`src/rtl/rubiks_pkg.sv`:
```
// Shared definitions for the cube display pipeline: frame geometry, latch gap
// default and the frame scheduler state encoding.
package rubiks_pkg;

  localparam int NUM_FACES        = 6;
  localparam int PIX_PER_FACE     = 64;
  localparam int LATCH_CYCLES     = 2000;
  localparam int SQUARE_BITS      = 8;
  localparam int SQUARES_PER_FACE = 9;
  localparam int FACE_BITS        = SQUARE_BITS * SQUARES_PER_FACE;

  typedef enum logic [1:0] {
    IDLE  = 2'd0,
    SNAP  = 2'd1,
    SEND  = 2'd2,
    LATCH = 2'd3
  } sched_state_e;

endpackage

```
`src/rtl/gap_timer.sv`:
```
// Latch-gap timer: load restarts the count at 0, the count then advances once
// per cycle and parks at LATCH_CYCLES-1, where done is asserted.
module gap_timer #(
  parameter int LATCH_CYCLES = rubiks_pkg::LATCH_CYCLES
) (
  input  logic clk,
  input  logic reset,
  input  logic load,
  output logic done
);

  localparam int CW = (LATCH_CYCLES > 1) ? $clog2(LATCH_CYCLES) : 1;
  localparam logic [CW-1:0] LAST = CW'(LATCH_CYCLES - 1);

  logic [CW-1:0] count_q, count_d;

  // Next count: restart on load, otherwise step until the last value and hold there.
  always_comb begin
    count_d = count_q;
    if (load) begin
      count_d = '0;
    end else if (count_q != LAST) begin
      count_d = count_q + CW'(1);
    end
  end

  // Count register.
  always_ff @(posedge clk) begin
    if (reset) begin
      count_q <= '0;
    end else begin
      count_q <= count_d;
    end
  end

  assign done = (count_q == LAST);

endmodule

```
`src/rtl/frame_scheduler.sv`:
```
// Frame scheduler: snapshots the cube orientation on request, walks every LED
// of every face through a valid/ready handshake, then holds the latch gap.
// Requests arriving while a frame is in flight collapse into one pending frame.
module frame_scheduler
  import rubiks_pkg::*;
#(
  parameter int NUM_FACES    = rubiks_pkg::NUM_FACES,
  parameter int PIX_PER_FACE = rubiks_pkg::PIX_PER_FACE,
  parameter int LATCH_CYCLES = rubiks_pkg::LATCH_CYCLES
) (
  input  logic                           clk,
  input  logic                           reset,
  input  logic [NUM_FACES*FACE_BITS-1:0] orientation,
  input  logic                           start,
  output logic [FACE_BITS-1:0]           face_orient,
  output logic [2:0]                     face_idx,
  output logic [5:0]                     pix_idx,
  output logic                           pix_valid,
  input  logic                           pix_ready,
  output logic                           latching,
  output logic                           busy,
  output logic                           frame_done
);

  localparam logic [2:0] FACE_LAST = 3'(NUM_FACES - 1);
  localparam logic [5:0] PIX_LAST  = 6'(PIX_PER_FACE - 1);

  sched_state_e state_q, state_d;
  logic [2:0]   face_idx_q, face_idx_d;
  logic [5:0]   pix_idx_q, pix_idx_d;
  logic         pending_q, pending_d;
  logic         snap_en;
  logic         timer_load;
  logic         timer_done;

  logic [NUM_FACES-1:0][FACE_BITS-1:0] snap_q;

  // One snapshot register per face; captured only in SNAP so later orientation
  // changes never leak into a frame already in progress.
  generate
    for (genvar gi = 0; gi < NUM_FACES; gi++) begin : g_snap
      logic [FACE_BITS-1:0] slice_q;

      // Capture this face's slice of the orientation bus.
      always_ff @(posedge clk) begin
        if (reset) begin
          slice_q <= '0;
        end else if (snap_en) begin
          slice_q <= orientation[gi*FACE_BITS +: FACE_BITS];
        end
      end

      assign snap_q[gi] = slice_q;
    end
  endgenerate

  // Face data follows the current face index straight out of the snapshot.
  always_comb begin
    face_orient = '0;
    if (int'(face_idx_q) < NUM_FACES) begin
      face_orient = snap_q[face_idx_q];
    end
  end

  gap_timer #(
    .LATCH_CYCLES(LATCH_CYCLES)
  ) u_gap_timer (
    .clk  (clk),
    .reset(reset),
    .load (timer_load),
    .done (timer_done)
  );

  // Next-state, index stepping, pending tracking and handshake outputs.
  always_comb begin
    state_d    = state_q;
    face_idx_d = face_idx_q;
    pix_idx_d  = pix_idx_q;
    pending_d  = pending_q;
    snap_en    = 1'b0;
    timer_load = 1'b0;
    pix_valid  = 1'b0;
    latching   = 1'b0;
    frame_done = 1'b0;
    busy       = (state_q != IDLE);

    case (state_q)
      IDLE: begin
        if (start || pending_q) begin
          state_d = SNAP;
        end
      end
      SNAP: begin
        snap_en    = 1'b1;
        face_idx_d = '0;
        pix_idx_d  = '0;
        pending_d  = 1'b0;
        state_d    = SEND;
      end
      SEND: begin
        pix_valid = 1'b1;
        if (pix_ready) begin
          if (pix_idx_q == PIX_LAST) begin
            pix_idx_d = '0;
            if (face_idx_q == FACE_LAST) begin
              face_idx_d = '0;
              timer_load = 1'b1;
              state_d    = LATCH;
            end else begin
              face_idx_d = face_idx_q + 3'd1;
            end
          end else begin
            pix_idx_d = pix_idx_q + 6'd1;
          end
        end
      end
      LATCH: begin
        latching = 1'b1;
        if (timer_done) begin
          frame_done = 1'b1;
          state_d    = IDLE;
        end
      end
      default: state_d = IDLE;
    endcase

    // A request while busy (including SNAP and the frame_done cycle) is
    // remembered and wins over the SNAP clear.
    if (start && busy) begin
      pending_d = 1'b1;
    end
  end

  // State, index and pending registers.
  always_ff @(posedge clk) begin
    if (reset) begin
      state_q    <= IDLE;
      face_idx_q <= '0;
      pix_idx_q  <= '0;
      pending_q  <= 1'b0;
    end else begin
      state_q    <= state_d;
      face_idx_q <= face_idx_d;
      pix_idx_q  <= pix_idx_d;
      pending_q  <= pending_d;
    end
  end

  assign face_idx = face_idx_q;
  assign pix_idx  = pix_idx_q;

endmodule

```
`config.mk`:
```
export PLATFORM = ihp-sg13g2
export DESIGN_NAME = frame_scheduler
export DESIGN_NICKNAME = d
export VERILOG_FILES = /design/src/rtl/rubiks_pkg.sv /design/src/rtl/gap_timer.sv /design/src/rtl/frame_scheduler.sv
export SDC_FILE = /design/constraint.sdc
export NUM_CORES = 1
export LEC_CHECK = 0
export ABC_AREA = 1
export BUFFER_PORTS_ARGS = -buffer_cell sg13g2_buf_2
export CAP_MARGIN = 20
export CORE_UTILIZATION = 40
export CTS_CLUSTER_SIZE = 5
export DETAILED_ROUTE_END_ITERATION = 10
export SYNTH_ARGS = -nofsm -noshare
export SYNTH_HDL_FRONTEND = slang
export SYNTH_HIERARCHICAL = 1
export SYNTH_SLANG_ARGS = --single-unit
```
`constraint.sdc`:
```
create_clock -name clk -period 1.6 [get_ports clk]
set_clock_uncertainty 0.2 [all_clocks]
set_input_delay 0.48 -clock clk [delete_from_list [all_inputs] [get_ports clk]]
set_output_delay 0.48 -clock clk [all_outputs]
set_load 0.005 [all_outputs]
```
==> flow_summary.yaml, run 1 <==
status:
  status: "finished, violations left"
  violations: "fanout limit, setup timing"
routing:
  wirelength_um: 115000
  wl_metal4_um: 1760
  wl_per_cell_um: 28.0
  wl_metal2_um: 48700
  ant_nets: 0
  first_pass_iters: 4
  drc: 0
  drt_iter0_drc: 1023
  metal3_length_um: 65000
  routed_via_density: 5.21
  via_count: 21456
cells_and_area:
  nets: 4551
  insertedDiodeCount: 0
  final_area_um2: 59000
  layout-drive-gt1-share_pct: 24.6
  syn2layout_area_growth_pct: 40.7
sta:
  setup_slack_ns: -0.522
  rsz0062_at_grt: "yes"
  finalSetupViolCount: 73
  max_slew_margin_pct: 88.0
  post-route-period-util_pct: 133
  layout_min_cycle_time_ns: 2.12
  hold_viol_final: 0
  slew_violations: 0
  timing.fmax_mhz: 471
  worstMarginPinSlew_ns: 0.301
  drv_fanout: 1
floorplanning:
  num_rows: 85
  die_w_um: 359
  n_tap_cell: 0
  start_util_pct: 40.3
  die_area_um2: 129000
  core-area_um2: 104000
  die-height_um: 359
  boundaryPins: 521
placed_design:
  pre_cts_slack_ns: -0.261
  dp_hpwl_um: 94600
  place_area_um2: 52900
  place.gp.congestion: 0.590
  port_buffers: 520
cts:
  clock_sinks: 455
  path_clk_slew_ns: 0.02
  h-tree-depth: 4
  hold_buffers: 0
  cts_tree: "built"
  clk_latency_ns: 0.34
  clockBufferDepth: 3
  cts_root_buf: "buf_16"
  cts_buffers: 108
logic_synthesis:
  yosys_warnings: 4
  synth_top_cell_area_share_pct: 53.2
  avgSynthCellArea_um2: 15.3
  synth_common_cells: "o21ai_1, a21oi_1, dfrbpq_1"
  synth.cell_area_um2: 41900
  synthCells: 2742
  synth.area.top_cells: "dfrbpq_1, o21ai_1, a21oi_1"
  ys_ff_latch: 455
  yosysMostFrequentCell: "o21ai_1"
  ys_seq_area_share_pct: 53.2
  yosysTopAreaCell: "dfrbpq_1"
  ys_types: 29
  synthFlopType: "dfrbpq_1"
min_path:
  hold_class: "flip-flop to flip-flop"
  min_to: "g_snap[5].slice_q[31]"
  hold_depth: 2
  worstHoldStart: "g_snap[5].slice_q[31]"
global_route:
  antenna_found_initial: 0
  gr-total-overflow: 0
  grt_max_degree: 17
  grt_first_pass_wirelength_um: 165000
  track_usage_pct: 11.4
  grt_pass1_vias: 23227
critical_path:
  start_kind: "flip-flop"
  critPathKind: "flip-flop to output pin"
  r2r-end: "g_snap[1].slice_q[64]"
  critPathMaxFanout: 8
  arrival_ns: 1.44
  rr_worst_depth: 8
  endpoint_kind: "output pin"
  required_ns: 0.92
  r2r-start: "state_q[0]"
  r2r_slack_ns: 0.12
power_and_ir_drop:
  p_leak_nw: 3250
  powerDensity_nw_per_um2: 768
  p_int_mw: 34.6
  p_comb_share_pct: 20.6
  p_clk_share_pct: 31.8
  netSwitchingFraction_pct: 23.6
  irDropWorstVdd_mv: 25.2
  p_switching_mw: 10.7
  seqPwrFrac_pct: 47.6
flow_run:
  maxCapViolations: 0
-- placed cells by master, fill, tap and decap left out, types with 5 or more instances in the layout --
cell	n
buf_16	129
inv_1	448
buf_2	617
dfrbpq_2	5
buf_4	54
o21ai_1	594
inv_2	8
buf_8	109
nand2_1	217
dfrbpq_1	450
nand3_1	65
a22oi_1	74
tiehi	455
a21oi_1	460
nor2_1	83
buf_1	238
nor2_2	11
nor3_1	7
nand2_2	67
-- layout make-up --
type,instances,area [um^2]
clock buffer,113,5130
sequential,455,22300
tie,455,3300
timing repair buffer,1034,11400
fill,5692,44900
multi-input combinational,1601,14300
inverter,460,2540
-- routing by layer --
| layer | track usage, % | up-vias | share of wire (%) |
|---|---|---|---|
| Metal4 | 0.0229 | 4 | 1.5 |
| Metal2 | 21.7 | 9415 | 42 |
| Metal3 | 23.6 | 338 | 56 |
| Metal1 | - | 11699 | - |
| Metal5 | 0 | - | 0.035 |
-- sequential cells by signal, summed over array words and instances (netlist names) --
register,count
g_snap.slice_q,432
u_gap_timer/count_q,11
pix_idx,6
face_idx,3
state_q,2
pending_q,1
-- kinds of logic (layout without fill, tap and decap cells) --
group,Yosys count,after routing,synth area share (%)
other,2,455,0.0346
AOI/OAI and AO/OA,1133,1133,24.9
and+or+nand+nor,463,463,8.61
DFF,455,455,53.2
buffers and inverters,684,1607,13.2
xor gates and xnor gates,5,5,0.173
-- metrics by stage --
stage	cells	power, mW	utilization, %	setup TNS [ns]	hold slack (ns)
6_report	4118	45.3	56.8	-31.62	0.0872
5_1_grt	4118	47.1	56.8	-43.04	0.00961
4_1_cts	4114	45.2	56.5	-37.01	0.0389
3_5_place_dp	3988	30.4	50.9	-17.98	0.0837
3_3_place_gp	3986	30.3	50.8	-10.83	0.0753
2_1_floorplan	3195	27.2	-	0	0.0618
-- power by group through the flow --
| stage | clock [mW] | sequential (mW) | combinational, mW |
|---|---|---|---|
| 2_1_floorplan | 0 | 21.2 | 5.98 |
| 4_1_cts | 14.5 | 21.6 | 9.19 |
| 3_5_place_dp | 0 | 21.6 | 8.79 |
| 5_1_grt | 14.9 | 21.8 | 10.4 |
| 6_report | 14.4 | 21.6 | 9.36 |
| 3_3_place_gp | 0 | 21.6 | 8.64 |
-- timing repair --
| item | in CTS | in global routing |
|---|---|---|
| setup buffers | 17 | 12 |
| resized for setup | 102 | 44 |
| setup endpoints to repair | 74 | 80 |
| pin swaps | 46 | 42 |
-- worst max-delay path: stages, from the launching register on --
cell	delay, ns
dfrbpq_2	0.19
buf_8	0.08
nor2_2	0.03
buf_8	0.10
buf_16	0.09
buf_8	0.07
a22oi_1	0.13
o21ai_1	0.17
nand2_1	0.09
nand2_2	0.06
buf_2	0.08
-- worst max-delay path by stage --
stage / from / to / depth (start not counted)
floorplan: face_idx[1] / face_orient[4] / 10
global placement: face_idx[1] / face_orient[71] / 9
detailed placement: face_idx[1] / face_orient[71] / 9
CTS: face_idx[0] / face_orient[12] / 9
global route: face_idx[0] / face_orient[16] / 10
finish: face_idx[0] / face_orient[16] / 10
Note: power is estimated with default switching activity, not from simulation.
==> run 2, diff against run 1 <==
- CAP_MARGIN: 20 -> default
- PLACE_DENSITY: default -> 0.59
==> run 2 against run 1 <==
  * The run still ends with fanout limit, setup timing unresolved
  * Combinational power down 3.8%
  * Critical path depth grew 13
  * Sequential share of layout area is 0.52 points higher
  * Sequential cell count did not move
  * Maximum frequency shrank 3.6%
  * Critical path type is now flip-flop to flip-flop
==> flow_summary.yaml, run 2 (synthesis gave the netlist of run 1 again) <==
critical_path:
  required_ns: 1.62
  start_kind: "flip-flop"
  arrival_ns: 2.22
  critPathKind: "flip-flop to flip-flop"
  critPathMaxFanout: 4
  endpoint_kind: "flip-flop"
power_and_ir_drop:
  p_leak_nw: 3250
  p_clk_share_pct: 32.1
  irDropWorstVdd_mv: 16.3
  p_int_mw: 34.4
  p_switching_mw: 10.5
  p_comb_share_pct: 20.1
  powerDensity_nw_per_um2: 771
  power.total_mw: 44.9
  netSwitchingFraction_pct: 23.3
  seqPwrFrac_pct: 47.8
cells_and_area:
  final_util_pct: 56.0
  fill_cells: 5887
  regArea_um2: 22300
  layout_commonest_cell: "buf_2"
  insertedDiodeCount: 0
  final_cell_mix: "buf_2, o21ai_1, a21oi_1"
  final_area_um2: 58200
  largest_register: "g_snap.slice_q"
  largest_reg_flops: 432
  instances_no_fill: 4088
  layout-drive-gt1-share_pct: 23.0
  syn2layout_area_growth_pct: 38.8
  multi_input_area_um2: 14300
  nets: 4521
cts:
  clockBufferDepth: 3
  cts_buffers: 108
  cts_root_buf: "buf_16"
  h-tree-depth: 4
  clk_latency_ns: 0.34
  path_clk_slew_ns: 0.02
  cts_tree: "built"
  hold_buffers: 0
  clock_sinks: 455
routing:
  drc: 0
  wirelength_um: 110000
  routed_via_density: 5.21
  top_layer_used: "Metal5"
  via_count: 21306
  wl_per_cell_um: 26.9
  ant_nets: 0
  wl_metal2_um: 49700
  drt_iter0_drc: 910
  metal3_length_um: 58400
  first_pass_iters: 5
  wl_metal4_um: 1730
sta:
  setup_slack_ns: -0.602
  max_slew_margin_pct: 89.4
  layout_min_cycle_time_ns: 2.20
  finalSetupViolCount: 79
  timing.fmax_mhz: 454
  post-route-period-util_pct: 138
  slew_violations: 0
  worstMarginPinSlew_ns: 0.265
  fin_hold_ws_ns: 0.0870
  drv_fanout: 1
  rsz0062_at_grt: "yes"
  hold_viol_final: 0
global_route:
  grt_pass1_vias: 22758
  grt_first_pass_wirelength_um: 159000
  antenna_found_initial: 0
  grt_max_degree: 17
  track_usage_pct: 10.8
  gr-total-overflow: 0
status:
  violations: "fanout limit, setup timing"
  status: "finished, violations left"
placed_design:
  dp_hpwl_um: 88600
  place_area_um2: 51900
  placedCellCount: 3927
  port_buffers: 520
  place.gp.congestion: 0.606
floorplanning:
  boundaryPins: 521
  core-area_um2: 104000
  start_util_pct: 40.3
  n_tap_cell: 0
  die_w_um: 359
  die_area_um2: 129000
  die-height_um: 359
  num_rows: 85
min_path:
  hold_class: "flip-flop to flip-flop"
flow_run:
  maxCapViolations: 0
run 2: cell count changes in the layout (fill, tap and decap cells not counted), sizes merged:
cell | previous run | this run
buf | 1147 | 1117
run 2: layout make-up:
type | instances | share of cell area, %
clock buffers | 113 | 8.80
inverters | 460 | 4.37
multi-input cells | 1601 | 24.6
flip-flops and latches | 455 | 38.3
tie cells | 455 | 5.67
repair buffers | 1004 | 18.2
run 2: through the flow:
step	TNS [ns]	setup WS, ns
4_1_cts	-35.58	-0.498
3_3_place_gp	-6.74	-0.215
2_1_floorplan	0	0.110
5_1_grt	-42.31	-0.710
3_5_place_dp	-7.86	-0.254
6_report	-31.13	-0.602
run 2: per-layer routing:
| metal | GRT usage, % | up-vias |
|---|---|---|
| Metal5 | 0 | - |
| Metal4 | 0.0458 | 11 |
| Metal3 | 21.1 | 272 |
| Metal2 | 22.1 | 9393 |
| Metal1 | - | 11630 |
run 2: timing repair:
item | in CTS | in global routing
pin swaps | 26 | 45
gates resized for setup | 77 | 44
endpoints found under the hold margin | 0 | 0
setup endpoints to repair | 82 | 82
setup buffers | 39 | 26
run 2: power groups by stage:
stage | registers, mW | logic, mW | clock network, mW
final | 21.5 | 9.00 | 14.4
after global routing | 21.7 | 10.0 | 15.0
after CTS | 21.5 | 8.88 | 14.5
after detailed placement | 21.6 | 8.55 | 0
after global placement | 21.6 | 8.47 | 0
after floorplan | 21.2 | 5.98 | 0
run 2: path summary, 6_finish.rpt:
check | from | end | slack (ns) | cells past startpoint
worst max-delay path | u_gap_timer/count_q[9] | u_gap_timer/count_q[3] | -0.60 | 23
worst min register to register | g_snap[5].slice_q[47] | g_snap[5].slice_q[47] | 0.09 | 2
worst max register to register | u_gap_timer/count_q[9] | u_gap_timer/count_q[3] | -0.60 | 23
worst min-delay path | g_snap[5].slice_q[47] | g_snap[5].slice_q[47] | 0.09 | 2
run 2: critical path: stages (launching register included):
cell      delay [ns]
dfrbpq_2        0.18
nand2_2         0.06
buf_1           0.07
buf_1           0.07
buf_1           0.07
buf_1           0.07
buf_1           0.07
buf_1           0.06
buf_1           0.07
buf_1           0.07
buf_1           0.07
buf_1           0.08
buf_1           0.07
buf_1           0.07
buf_1           0.07
buf_1           0.07
buf_1           0.07
buf_1           0.07
buf_1           0.07
buf_4           0.07
nor4_2          0.08
nand3_1         0.11
buf_4           0.11
a21oi_2         0.06
